--- src/rtl/pwm_carrier_counter.sv ---
// PWM carrier counter: up-wrap, down-reload and up/down triangle modes, shadowed period, event pulses.
// Optional prescaler compiled in with PWM_CARRIER_PRESCALE_EN.
module pwm_carrier_counter #(
    parameter int WIDTH = 5,
    parameter int PRE_W = 4
) (
    input  logic             clk,
    input  logic             rst,
    input  logic             en,
    input  logic [1:0]       mode,
    input  logic [WIDTH-1:0] period,
    input  logic             load,
    input  logic [WIDTH-1:0] load_val,
    input  logic [PRE_W-1:0] presc,
    output logic [WIDTH-1:0] cnt,
    output logic             dir,
    output logic             zero_p,
    output logic             top_p,
    output logic [WIDTH-1:0] period_q
);

    localparam logic [WIDTH-1:0] ZERO = '0;
    localparam logic [WIDTH-1:0] ONE  = WIDTH'(1);

    localparam logic [1:0] MODE_UP   = 2'd0;
    localparam logic [1:0] MODE_DOWN = 2'd1;
    localparam logic [1:0] MODE_HOLD = 2'd3;

    logic             tick;
    logic [WIDTH-1:0] cnt_nx;
    logic             dir_nx;
    logic             zero_nx;
    logic             top_nx;
    logic [WIDTH-1:0] period_nx;

`ifdef PWM_CARRIER_PRESCALE_EN
    logic [PRE_W-1:0] pre_cnt;

    assign tick = en && (pre_cnt == presc);

    always_ff @(posedge clk or negedge rst) begin
        if (!rst) begin
            pre_cnt <= '0;
        end else if (load || !en || tick) begin
            pre_cnt <= '0;
        end else begin
            pre_cnt <= pre_cnt + PRE_W'(1);
        end
    end
`else
    logic unused_presc;

    assign tick         = en;
    assign unused_presc = ^presc;
`endif

    always_comb begin
        cnt_nx    = cnt;
        dir_nx    = dir;
        zero_nx   = 1'b0;
        top_nx    = 1'b0;
        period_nx = period_q;

        if (load) begin
            cnt_nx = load_val;
        end else if (tick && (mode != MODE_HOLD)) begin
            if (period_q == ZERO) begin
                // degenerate carrier: both events every tick, shadow still refreshes
                cnt_nx    = ZERO;
                dir_nx    = (mode == MODE_DOWN);
                zero_nx   = 1'b1;
                top_nx    = 1'b1;
                period_nx = period;
            end else begin
                case (mode)
                    MODE_UP: begin
                        dir_nx = 1'b0;
                        if (cnt >= period_q) begin
                            cnt_nx    = ZERO;
                            zero_nx   = 1'b1;
                            period_nx = period;
                        end else begin
                            cnt_nx = cnt + ONE;
                            top_nx = ((cnt + ONE) == period_q);
                        end
                    end
                    MODE_DOWN: begin
                        dir_nx = 1'b1;
                        if (cnt == ZERO) begin
                            cnt_nx    = period;
                            period_nx = period;
                            top_nx    = 1'b1;
                        end else begin
                            cnt_nx  = cnt - ONE;
                            zero_nx = (cnt == ONE);
                        end
                    end
                    default: begin
                        if (!dir) begin
                            if (cnt >= period_q) begin
                                dir_nx  = 1'b1;
                                cnt_nx  = period_q - ONE;
                                zero_nx = (period_q == ONE);
                            end else begin
                                cnt_nx = cnt + ONE;
                                top_nx = ((cnt + ONE) == period_q);
                            end
                        end else if (cnt == ZERO) begin
                            // valley: turn around and take the new period
                            dir_nx    = 1'b0;
                            cnt_nx    = ONE;
                            period_nx = period;
                            top_nx    = (period == ONE);
                        end else begin
                            cnt_nx  = cnt - ONE;
                            zero_nx = (cnt == ONE);
                        end
                    end
                endcase
            end
        end else if (!en && (mode != MODE_HOLD)) begin
            period_nx = period;
        end
    end

    always_ff @(posedge clk or negedge rst) begin
        if (!rst) begin
            cnt      <= '0;
            dir      <= 1'b0;
            zero_p   <= 1'b0;
            top_p    <= 1'b0;
            period_q <= '1;
        end else begin
            cnt      <= cnt_nx;
            dir      <= dir_nx;
            zero_p   <= zero_nx;
            top_p    <= top_nx;
            period_q <= period_nx;
        end
    end

endmodule
--- config.mk ---
export PLATFORM = asap7
export DESIGN_NAME = pwm_carrier_counter
export DESIGN_NICKNAME = d
export VERILOG_FILES = /design/src/rtl/pwm_carrier_counter.sv
export SDC_FILE = /design/constraint.sdc
export NUM_CORES = 1
export LEC_CHECK = 0
export BUFFER_PORTS_ARGS = -buffer_cell BUFx2_ASAP7_75t_R
export CAP_MARGIN = 20
export CORE_MARGIN = 1
export CORE_UTILIZATION = 52
export CORNER = BC
export CTS_BUF_LIST = BUFx8_ASAP7_75t_R
export DETAILED_ROUTE_END_ITERATION = 6
export PLACE_DENSITY_LB_ADDON = 0.12
export SETUP_SLACK_MARGIN = 2.0
export SYNTH_ARGS = -nofsm -noshare
export SYNTH_HDL_FRONTEND = slang
export SYNTH_SLANG_ARGS = --single-unit
--- constraint.sdc ---
# times in ps, capacitances in fF
create_clock -name clk -period 230 [get_ports clk]
set_clock_uncertainty 20 [all_clocks]
set_input_delay 34.5 -clock clk [delete_from_list [all_inputs] [get_ports clk]]
set_output_delay 34.5 -clock clk [all_outputs]
set_load 10 [all_outputs]
# Word level (Yosys, flattened, before mapping)
# Cells that the tools add are included.
# totals
memories	0
mem_bits_rw	0
latchBits	0
mem_bits_ro	0
ff_bits	13
output_inout_bits	13
# op_classes
muxes	36
n_shift	0
bitwise	1
eq_ne	8
addsub	3
mul	0
n_lt_le_gt_ge	1
n_reduce_logical	10
div	0
# op_table
op	n
5-bit 2-to-1 mux	14
5-bit one-hot mux with 2 select lines	2
1-bit 2-to-1 mux	17
5-bit by 1-bit equality test with 1-bit output, second input constant	3
5-bit logical NOT	2
5-bit by 1-bit subtractor with 5-bit output, second input constant	2
1-bit one-hot mux with 2 select lines	3
5-bit by 1-bit adder with 5-bit output, second input constant	1
5-bit equality test	1
5-bit greater-or-equal comparator	1
5-bit by 2-bit inequality test with 1-bit output, second input constant	1
4-bit inequality test, second input constant	1
4-bit AND reduction	1
2-bit nonzero test	2
2-bit by 1-bit equality test with 1-bit output, second input constant	1
1-bit logical AND	2
2-bit logical NOT	1
2-bit inequality test, second input constant	1
2-bit AND reduction	1
1-bit logical NOT	1
1-bit inverter	1

# Depth between registers and ports, before layout
# Gate-level depths: netlist of the first run.
# depth
depth_word	8
mapped_depth	8
ltp_nobuf	6

# Worst setup path after synthesis of the first run
# No wires, ideal clock.
# synth_path
path_type	reg2reg
startpoint	reg cnt[3]
endpoint	reg period_q[0]
period_less_slack_ps	245.8
path_buffers	2
path_slack_ps	-15.8
setup_time_ps	14.8
arrival_time_ps	211.0
stages_incl_launch_ff	9
cell_sequence	DFFASRHQNx1 BUFx6f INVx2 AO22x1 AO32x1 BUFx6f OA211x2 OAI21x1 AO21x2
# synth_between
elab_chain_cells	6
word_cells_on_any_way	9
classes_between	order compare: 1; eq/ne: 1; mux: 5; reduce/logical: 2
# synth_lines
item	line_no	rtl
from (decl)	15	output logic [WIDTH-1:0] cnt,
from (signal assigned)	134	cnt <= cnt_nx;
parallel branches: the longest is 6 deep, another holds 5-bit greater-or-equal comparator	-	
to (signal assigned)	138	period_q <= period_nx;
to (decl)	19	output logic [WIDTH-1:0] period_q
# Parallel ways; which one is timed is not known. The select of a mux whose other input is x is not followed.
# A chain may end at the register's enable or synchronous reset.

# Worst setup path in the final report of the first run
# layout_path
startpoint	reg cnt[2]
endpoint	reg zero_p
# layout_between
elab_chain_cells	7
word_cells_on_any_way	11
classes_between	order compare: 1; eq/ne: 1; mux: 8; reduce/logical: 1
# layout_lines
item	line_no	rtl
5-bit greater-or-equal comparator, or another cell as far along	78, 100	
1-bit 2-to-1 mux (on tied branches)	100, 89, 108	
1-bit 2-to-1 mux	99	if (!dir) begin
1-bit one-hot mux with 2 select lines (*)	75	case (mode)
1-bit 2-to-1 mux (*)	67	if (period_q == ZERO) begin
1-bit 2-to-1 mux (*)	66	end else if (tick && (mode != MODE_HOLD)) begin
1-bit 2-to-1 mux (*)	64	if (load) begin
net zero_nx	32	logic zero_nx;
to (signal assigned)	136	zero_p <= zero_nx;
to (decl)	17	output logic zero_p,
# The timed path passes the listed nets; every way through them passes the cells marked *.

==> results.txt, run 1 <==
clk buf depth -> 2
final slew viol count -> 0
Area growth, synth to finish -> 36.17%
GPL Wtd Cong -> 0.5230
post-layout util -> 74.75%
Critical-path top delay cell -> DFFASRHQNx1
# IOs -> 33
drt pass-1 iters -> 4
critical path depth -> 8
Startpoint Class -> flip-flop
adder-cell share of the synthesized area -> 0%
final setup TNS -> -38.88 ps
Max VDD drop -> 7159 uV
Max stage delay on crit path -> 44 ps
Mapped Cells -> 175
gr ovfl total -> 0
clock latency on the worst-skew pair -> 33 ps
CTS tree -> done
post-synthesis sequential area ratio -> 22.31%
DR vias/cell -> 6.887
WL/cell -> 2.077 um
GRT Overall Usage -> 11.24%
worst setup margin -> -6.823 ps
Crit Reg-Reg Endpoint -> zero_p
# placed instances -> 289
final-stage net count -> 275
port buffer count -> 28
Cell Area, Synth -> 22.09 sq um
die area -> 72.54 sq um
pwr dens -> 24,080 mW/mm^2
CP Class -> reg2reg
Initial Util -> 54.89%
core area -> 40.24 sq um
share of cells above drive strength 1 -> 58.66%
main combinational cell family by area after synthesis -> compound AO/OA/AOI/OAI gates
worst path buffer plus inverter count -> 3
Site Rows -> 23
Final Critical Period -> 236.8 ps
Critical Path Sink -> zero_p
Max Clk Rate -> 4223 MHz
critical path fanouts, max -> 6
clk sink count -> 13
Setup-failing EPs final -> 11
crit path DAT -> 247 ps
YS warnings -> 1
clock transition at the registers of the reported paths -> 10 ps
CP top delay family -> compound AO/OA/AOI/OAI gates
total chip power -> 0.7242 mW
largest net degree at the start of global routing -> 9
Max-cap violations -> 0
XOR/XNOR share of the synthesized area -> 8.119%
RSZ-0062 raised after global routing -> true
worst path cell trace -> BUFx3 -> INVx4 -> AO22x2 -> AO32x2 -> BUFx3 -> OR3x1 -> OA211x2 -> OA21x2
worst min path class -> in2reg
number of buffers created by CTS -> 3
RR Startpoint -> cnt[2]
Rel. slew slack -> 87.75%
R2R depth -> 8
DRT iter0 DRCs -> 68
Pleak -> 18.15 nW
Syn Area/Cell -> 0.1262 sq um
H-tree depth -> 1
antenna cells -> 0
routed wire length -> 623 um
final hold violation count -> 0
global-route wire length before repair -> 976 um
final std cells w/o fill -> 300
worst slew pin tran -> 39.21 ps
Synth cell types -> 38
most used cell along the critical path -> BUFx3
Die Ht -> 8.517 um
WP data required -> 240 ps
final worst path period share -> 103.0%
detailed placement HPWL -> 478.1 um
Via Count -> 2,066
DRC -> 0
run status -> finished with violations
simple-gate share of the synthesized area -> 22.57%
Detail Route Antenna Nets -> 0
CP endpoint kind -> flip-flop
vias in the first global route -> 2,063
failing checks -> setup timing
Die W -> 8.517 um
FF+latch count, synth -> 13
CP startpoint -> cnt[2]
Root Buffer -> BUFx8
compound-cell area share of the yosys netlist -> 36.30%
R2R Setup Slk -> -7 ps
-- cells in the final DEF (no fill, tap or decap), drive strengths merged --
cell and instances:
AND2 9, AND3 7, AND4 2, AND5 4, AO21 18, AO211 2, AO22 6, AO221 5
AO222 1, AO31 2, AO32 3, AOI21 2, AOI22 1, BUF 76, DFFASRHQN 13, INV 23
NAND2 5, NAND3 1, NOR2 7, NOR3 2, OA21 11, OA211 12, OA22 1, OAI21 3
OR2 2, OR3 8, OR4 3, OR5 1, TIEHI 13, XNOR2 11
-- cell type report --
class,count,area (sq um)
Tie cell,13,0.5686
Inverter,22,1.196
Clock inverter,1,0.04374
Multi-Input combinational cell,129,15.31
Timing Repair Buffer,73,6.167
Fill cell,229,10.16
Tap cell,46,1.341
Sequential cell,13,4.928
Clock buffer,3,0.5249
-- metal layers --
layer | part of all wire [%] | GRT usage (%) | wire length [um] | up-vias
M1 | - | - | - | 786
M2 | 32 | 22.73 | 198 | 1097
M3 | 53 | 24.99 | 328 | 161
M4 | 13 | 4.169 | 83 | 22
M5 | 1.9 | 2.188 | 12 | 0
M6 | 0 | 0 | 0 | 0
M7 | 0 | 0 | 0 | -
-- cells in the mapped netlist, drive strengths merged --
library cell	number	area (sq um)
AND2	9	0.8456
AND3	7	0.6124
AND4	2	0.2041
AND5	4	0.4666
AO21	18	1.648
AO211	2	0.4666
AO22	6	0.7873
AO221	5	0.7290
AO222	1	0.1750
AO31	2	0.4666
AO32	3	0.3499
AOI21	2	0.2333
AOI22	1	0.1458
BUF	10	1.254
DFFASRHQN	13	4.928
INV	22	1.064
NAND2	5	0.4374
NAND3	1	0.1604
NOR2	7	0.6124
NOR3	2	0.3208
OA21	11	1.123
OA211	12	1.400
OA22	1	0.1458
OAI21	3	0.3499
OR2	2	0.2041
OR3	8	0.6998
OR4	3	0.3062
OR5	1	0.1166
TIEHI	1	0.04374
XNOR2	11	1.793
-- where the power goes --
group	switching (mW)	internal, mW
Clock	0.0332	0.0600
Combinational	0.271	0.251
Sequential	0.0171	0.0914
-- cell families (layout without fill, tap and decap cells) --
| family | count (synthesis) | in the layout |
|---|---|---|
| buf+inv | 32 | 99 |
| other cells | 1 | 13 |
| flops | 13 | 13 |
| compound gates | 67 | 67 |
| xor+xnor | 11 | 11 |
| simple gates | 51 | 51 |
-- state kept, by name (all words and copies together) (netlist names) --
signal,count
period_q,5
zero_p,1
cnt,5
dir,1
top_p,1
-- timing repair --
action,4_1_cts,5_1_grt
hold buffers,3,0
pin swaps,6,3
setup buffers,4,0
cloned,0,0
endpoints found under the setup margin,13,12
gates resized for setup,8,5
endpoints found under the hold margin,13,0
-- how the worst min path moves through the flow --
stage / startpoint / endpoint / slack [ps] / cells after the start
global route: load_val[1] / cnt[1] / 2 / 2
finish: load_val[1] / cnt[1] / 2 / 2
floorplan: rst / period_q[0] / -11 / 0
detailed placement: rst / cnt[3] / 20 / 1
global placement: rst / cnt[3] / 20 / 1
CTS: load_val[1] / cnt[1] / 2 / 2
-- metrics by stage --
step	hold WS [ps]	setup WS [ps]	cell area [sq um]
floorplan	-11.29	-7.335	22.77
global placement	19.95	-8.400	28.40
detailed placement	20.09	-8.890	28.40
CTS	2.088	-3.867	29.96
global route	1.702	-9.223	30.08
finish	1.829	-6.823	30.08
Note: power is estimated with default switching activity, not from simulation.
==> run 2, diff against run 1 <==
- CORE_UTILIZATION: 52 -> 51
- CTS_BUF_LIST: BUFx8_ASAP7_75t_R -> BUFx8_ASAP7_75t_R BUFx16f_ASAP7_75t_R
==> run 2 against run 1 <==
  * The flow still finishes with violations (setup timing)
  * First-iteration DRC count shrank 18%
  * Worst setup slack gained 1.2 ps
  * Critical path depth down 1
  * Critical path type unchanged
  * Critical endpoint is now top_p
==> results.txt, run 2 (synthesis results as in run 1) <==
run status -> finished with violations
failing checks -> setup timing
Die W -> 8.581 um (+0.75%)
clock latency on the worst-skew pair -> 33 ps (about the same)
Root Buffer -> BUFx8
Clock Power Share -> 11.8% (-1.1 points)
die area -> 73.63 sq um (+1.5%)
Rel. slew slack -> 84.73% (-3.0 points)
final hold violation count -> 0 (unchanged)
critical path depth -> 7 (-1)
Reg power frac -> 14.7% (-0.3 points)
core area -> 42.34 sq um (+5.2%)
# IOs -> 33 (unchanged)
DR vias/cell -> 7.048 (+2.3%)
total chip power -> 0.7645 mW (+5.6%)
port buffer count -> 28 (unchanged)
share of cells above drive strength 1 -> 59.47% (+0.81 points)
largest net degree at the start of global routing -> 9 (unchanged)
Max stage delay on crit path -> 54 ps (+10 ps)
switching part of the total -> 42.91% (-1.5 points)
worst slack, placed -> -15.28 ps (-6.389 ps)
GRT Overall Usage -> 10.22% (-1.0 points)
R2R depth -> 7 (-1)
number of buffers created by CTS -> 3 (unchanged)
CTS tree -> done
Max-cap violations -> 0 (unchanged)
worst min path class -> in2reg
worst-case hold slack -> 1.673 ps (-0.1561 ps)
CP Class -> reg2reg
P_sw -> 0.3281 mW (+2.0%)
routed wire length -> 625 um (+0.32%)
leading cell type in the layout, fill and taps excluded -> BUFx3
drt pass-1 iters -> 4 (unchanged)
post-layout util -> 74.17% (-0.57 points)
most frequent cells in the layout -> BUFx3 (41), BUFx2 (31), INVx1 (14)
crit path DAT -> 235 ps (-12 ps)
Via Count -> 2,199 (+6.4%)
Filler cells -> 219 (-4.4%)
antenna cells -> 0 (unchanged)
final setup TNS -> -33.30 ps (+5.580 ps)
final worst path period share -> 102.5% (-0.51 points)
worst setup margin -> -5.658 ps (+1.165 ps)
Setup-failing EPs final -> 9 (-2)
footprint of the multi-input gates -> 15.34 sq um (+0.19%)
vias in the first global route -> 2,012 (-2.5%)
Max VDD drop -> 4648 uV (-35%)
worst slew pin tran -> 48.86 ps (+9.651 ps)
global-route wire length before repair -> 962 um (-1.4%)
gr ovfl total -> 0 (unchanged)
Initial Util -> 52.17% (-2.7 points)
DRC -> 0 (unchanged)
clk buf depth -> 2 (unchanged)
worst path cell trace -> XNOR2x1 -> AND2x4 -> AO32x2 -> BUFx6f -> OR5x1 -> AND3x1 -> NOR2x1
clk sink count -> 13 (unchanged)
Final Critical Period -> 235.7 ps (-1.165 ps)
Reg area -> 4.928 sq um (unchanged)
H-tree depth -> 1 (unchanged)
DRT iter0 DRCs -> 56 (-18%)
final-stage net count -> 285 (+3.6%)
GPL Wtd Cong -> 0.5358 (+2.4%)
Regs by FF count -> cnt: 5 flops, period_q: 5 flops
Die Ht -> 8.581 um (+0.75%)
Startpoint Class -> flip-flop
worst path buffer plus inverter count -> 1 (-2)
pwr dens -> 24,340 mW/mm^2 (+1.1%)
CP top delay family -> simple AND/OR/NAND/NOR gates
CP endpoint kind -> flip-flop
Site Rows -> 24 (+4.3%)
Comb power frac -> 73.5% (+1.3 points)
critical path fanouts, max -> 6 (unchanged)
Internal Pwr Total -> 0.4364 mW (+8.4%)
Detail Route Antenna Nets -> 0 (unchanged)
RSZ-0062 raised after global routing -> true
detailed placement HPWL -> 474.9 um (-0.67%)
Area growth, synth to finish -> 42.18%
WP data required -> 229 ps (-11 ps)
WL/cell -> 2.003 um (-3.5%)
hold depth -> 2 (unchanged)
final slew viol count -> 0 (unchanged)
Max Clk Rate -> 4243 MHz (+0.49%)
Critical-path top delay cell -> DFFASRHQNx1
clock transition at the registers of the reported paths -> 9 ps (about the same)
Pleak -> 19.42 nW (+7.0%)
[run 2: power groups by stage]
stage	clock network, mW	registers, mW	logic (mW)
2_1_floorplan	0	0.110	0.375
3_3_place_gp	0	0.116	0.486
3_5_place_dp	0	0.116	0.490
4_1_cts	0.0900	0.112	0.550
5_1_grt	0.0929	0.113	0.574
6_report	0.0898	0.113	0.562
[run 2: final timing paths]
path	startpoint	to	slack, ps
min in group asynchronous	rst	period_q[3]	6
worst max register to register	period_q[4]	top_p	-6
worst min-delay path	load_val[1]	cnt[1]	2
max in group asynchronous	rst	cnt[3]	150
worst min register to register	dir	dir	54
worst max-delay path	period_q[4]	top_p	-6
[run 2: timing repair]
item	4_1_cts	5_1_grt
endpoints found under the setup margin	13	13
gates resized for setup	11	2
hold endpoints to repair	13	0
setup buffers	13	1
pin swaps	17	11
hold buffers	3	0
[run 2: stage by stage]
step | cells | instance area [sq um]
2_1_floorplan | 187 | 22.77
4_1_cts | 311 | 31.24
5_1_grt | 312 | 31.41
6_report | 312 | 31.41
3_5_place_dp | 292 | 28.66
3_3_place_gp | 292 | 28.66
[run 2: cell type report]
class / count / area share (%)
Clock buffer: 3 / 1.671
Clock inverter: 1 / 0.1393
Inverter: 22 / 3.760
Multi-Input combinational cell: 129 / 48.84
Sequential cell: 13 / 15.69
Tap cell: 48 / 4.457
Tie cell: 13 / 1.811
Timing Repair Buffer: 83 / 23.63
[run 2: per-layer routing]
metal / GRT usage (%) / vias to the layer above / routed length [um]
M6: 0 / 0 / 0
M5: 2.816 / 0 / 17
M4: 1.810 / 18 / 85
M2: 21.79 / 1163 / 197
M1: - / 806 / -
M7: 0 / - / 0
M3: 22.53 / 212 / 324
==> run 3, diff against run 2 <==
--- a/config.mk
+++ b/config.mk
@@ -12,4 +12,5 @@
 export CORNER = BC
 export CTS_BUF_LIST = BUFx8_ASAP7_75t_R BUFx16f_ASAP7_75t_R
+export CTS_CLUSTER_DIAMETER = 25
 export DETAILED_ROUTE_END_ITERATION = 6
 export PLACE_DENSITY_LB_ADDON = 0.12
==> constraint.sdc (replaced) <==
# times in ps, capacitances in fF
create_clock -name clk -period 230 [get_ports clk]
set_clock_uncertainty 20 [all_clocks]
set_input_delay 11.5 -clock clk [delete_from_list [all_inputs] [get_ports clk]]
set_output_delay 11.5 -clock clk [all_outputs]
set_load 10 [all_outputs]
==> run 3 against run 2 <==
  * The run still ends with setup timing unresolved
  * Power is 0.60% higher
  * Register-to-register slack hardly changed
  * Count of clock-buffer cells in the layout stayed put
  * Maximum frequency is 0.23% lower
  * First-iteration DRC count is 50% higher
  * Sequential power hardly changed
  * Via count is 5.0% higher
  * Worst setup slack worse by 0.54 ps
  * Critical path type unchanged
  * Largest power group unchanged
==> results.txt, run 3 (synthesis results as in run 1) <==
Setup-failing EPs final -> 10 (+1)
Filler cells -> 221 (+0.91%)
H-tree depth -> 1 (unchanged)
crit path DAT -> 235 ps (about the same)
Area growth, synth to finish -> 46.73%
switching part of the total -> 43.02% (+0.11 points)
drt pass-1 iters -> 2 (-2)
Comb power frac -> 73.2% (-0.3 points)
R2R depth -> 7 (unchanged)
P_sw -> 0.3309 mW (+0.86%)
Via Count -> 2,310 (+5.0%)
worst slack, placed -> -11.54 ps (+3.735 ps)
clock transition at the registers of the reported paths -> 10 ps (about the same)
Max stage delay on crit path -> 50 ps (-4 ps)
pwr dens -> 23,730 mW/mm^2 (-2.5%)
Root Buffer -> BUFx8
final slew viol count -> 0 (unchanged)
Regs by FF count -> cnt: 5 flops, period_q: 5 flops
worst slew pin tran -> 55.64 ps (+6.777 ps)
number of buffers created by CTS -> 3 (unchanged)
Clock Power Share -> 12.1% (+0.3 points)
hold depth -> 4 (+2)
leading cell type in the layout, fill and taps excluded -> BUFx2
most frequent cells in the layout -> BUFx2 (53), BUFx3 (42), INVx1 (15)
M4 routed WL -> 72 um (-15%)
detailed placement HPWL -> 476.5 um (+0.34%)
final worst path period share -> 102.7% (+0.23 points)
DRC -> 0 (unchanged)
DRT iter0 DRCs -> 84 (+50%)
CP endpoint kind -> flip-flop
antenna cells -> 0 (unchanged)
Rel. slew slack -> 82.61% (-2.1 points)
share of cells above drive strength 1 -> 61.48% (+2.0 points)
Detail Route Antenna Nets -> 0 (unchanged)
GPL Wtd Cong -> 0.5461 (+1.9%)
Final Critical Period -> 236.2 ps (+0.5388 ps)
Startpoint Class -> flip-flop
DRT M2 WL -> 221 um (+12%)
WP data required -> 229 ps (about the same)
clock latency on the worst-skew pair -> 33 ps (about the same)
Site Rows -> 24 (unchanged)
Max-cap violations -> 0 (unchanged)
critical path fanouts, max -> 6 (unchanged)
GRT Overall Usage -> 11.05% (+0.83 points)
global-route wire length before repair -> 1.045 mm (+8.6%)
RSZ-0062 raised after global routing -> true
clk buf depth -> 2 (unchanged)
# IOs -> 33 (unchanged)
worst setup margin -> -6.197 ps (-0.5388 ps)
clk sink count -> 13 (unchanged)
core area -> 42.34 sq um (unchanged)
port buffer count -> 28 (unchanged)
Reg power frac -> 14.7% (about the same)
Critical-path top delay cell -> DFFASRHQNx1
final-stage net count -> 304 (+6.7%)
Die W -> 8.581 um (unchanged)
vias in the first global route -> 2,103 (+4.5%)
WL/cell -> 1.976 um (-1.4%)
Pleak -> 19.87 nW (+2.3%)
M3 WL -> 342 um (+5.6%)
final hold violation count -> 0 (unchanged)
final setup TNS -> -45.18 ps (-11.88 ps)
worst path cell trace -> BUFx3 -> OR4x1 -> XNOR2x2 -> XNOR2x2 -> OR5x1 -> AND3x1 -> NOR2x1
Internal Pwr Total -> 0.4382 mW (+0.40%)
worst min path class -> in2reg
Initial Util -> 52.17% (unchanged)
Max Clk Rate -> 4234 MHz (-0.23%)
R2R Setup Slk -> -6 ps (about the same)
DR vias/cell -> 6.979 (-0.98%)
Die Ht -> 8.581 um (unchanged)
CTS tree -> done
Max VDD drop -> 4853 uV (+4.4%)
most used cell along the critical path -> XNOR2x2
gr ovfl total -> 0 (unchanged)
die area -> 73.63 sq um (unchanged)
routed wire length -> 654 um (+4.6%)
CP Class -> reg2reg
largest net degree at the start of global routing -> 14 (+5)
failing checks -> setup timing
run status -> finished with violations
## run 3: cell count changes in the layout (fill, tap and decap cells not counted)
cell,change
AO22x2,+1
NAND2x1,+1
AND5x1,+1
AO22x1,-1
BUFx2,+22
NAND2x2,-1
BUFx3,+1
BUFx6f,-3
INVx2,-1
AND3x2,-1
AND3x4,+1
AND5x2,-1
BUFx4f,-1
INVx1,+1
## run 3: layout make-up
| type | instances | area [sq um] | share of cell area [%] |
|---|---|---|---|
| inverters | 22 | 1.166 | 3.599 |
| tie cells | 13 | 0.5686 | 1.754 |
| multi-input cells | 129 | 15.22 | 46.96 |
| clock inverters | 1 | 0.04374 | 0.1350 |
| flip-flops and latches | 13 | 4.928 | 15.20 |
| clock buffers | 3 | 0.5249 | 1.619 |
| well taps | 48 | 1.400 | 4.318 |
| repair buffers | 102 | 8.558 | 26.41 |
## run 3: per-stage QoR
step | util [%] | hold slack [ps] | total power [mW] | instances | area [sq um]
after floorplan | - | -34.29 | 0.4857 | 187 | 22.77
after global placement | 67.22 | -3.384 | 0.6062 | 291 | 28.46
after detailed placement | 67.22 | -3.513 | 0.6109 | 291 | 28.46
after CTS | 75.62 | 0.7752 | 0.7473 | 329 | 32.02
after global routing | 76.55 | 2.759 | 0.7858 | 331 | 32.41
final | 76.55 | 1.214 | 0.7691 | 331 | 32.41
## run 3: worst paths after layout
kind	end	from
max in group asynchronous	period_q[3]	rst
setup / recovery	top_p	cnt[1]
setup reg to reg	top_p	cnt[1]
hold / removal	top_p	load
min in group asynchronous	cnt[1]	rst
hold reg to reg	dir	dir
## run 3: power groups by stage
stage	Sequential, mW	Clock, mW	Combinational, mW
finish	0.113	0.0930	0.563
CTS	0.113	0.0921	0.542
global placement	0.116	0	0.490
global route	0.115	0.0944	0.577
floorplan	0.110	0	0.375
detailed placement	0.117	0	0.494
## run 3: layer usage
metal  GRT usage [%]  share of wire [%]
M2             24.81                 34
M3             24.01                 52
M4             1.481                 11
M5             2.529                2.8
M6                 0                  0
M7                 0                  0
## run 3: timing repair
action,CTS,global route
resized for setup,8,5
pin swaps,11,7
setup buffers,9,2
hold buffers,25,0
hold endpoints to repair,26,0
endpoints found under the setup margin,11,12
## run 3: critical path: cells and delay by family (launching register included)
family	cells	cell delay [ps]
flip-flops	1	50
AND/OR/NAND/NOR	4	79
XOR/XNOR	2	48
buffers and inverters	1	23
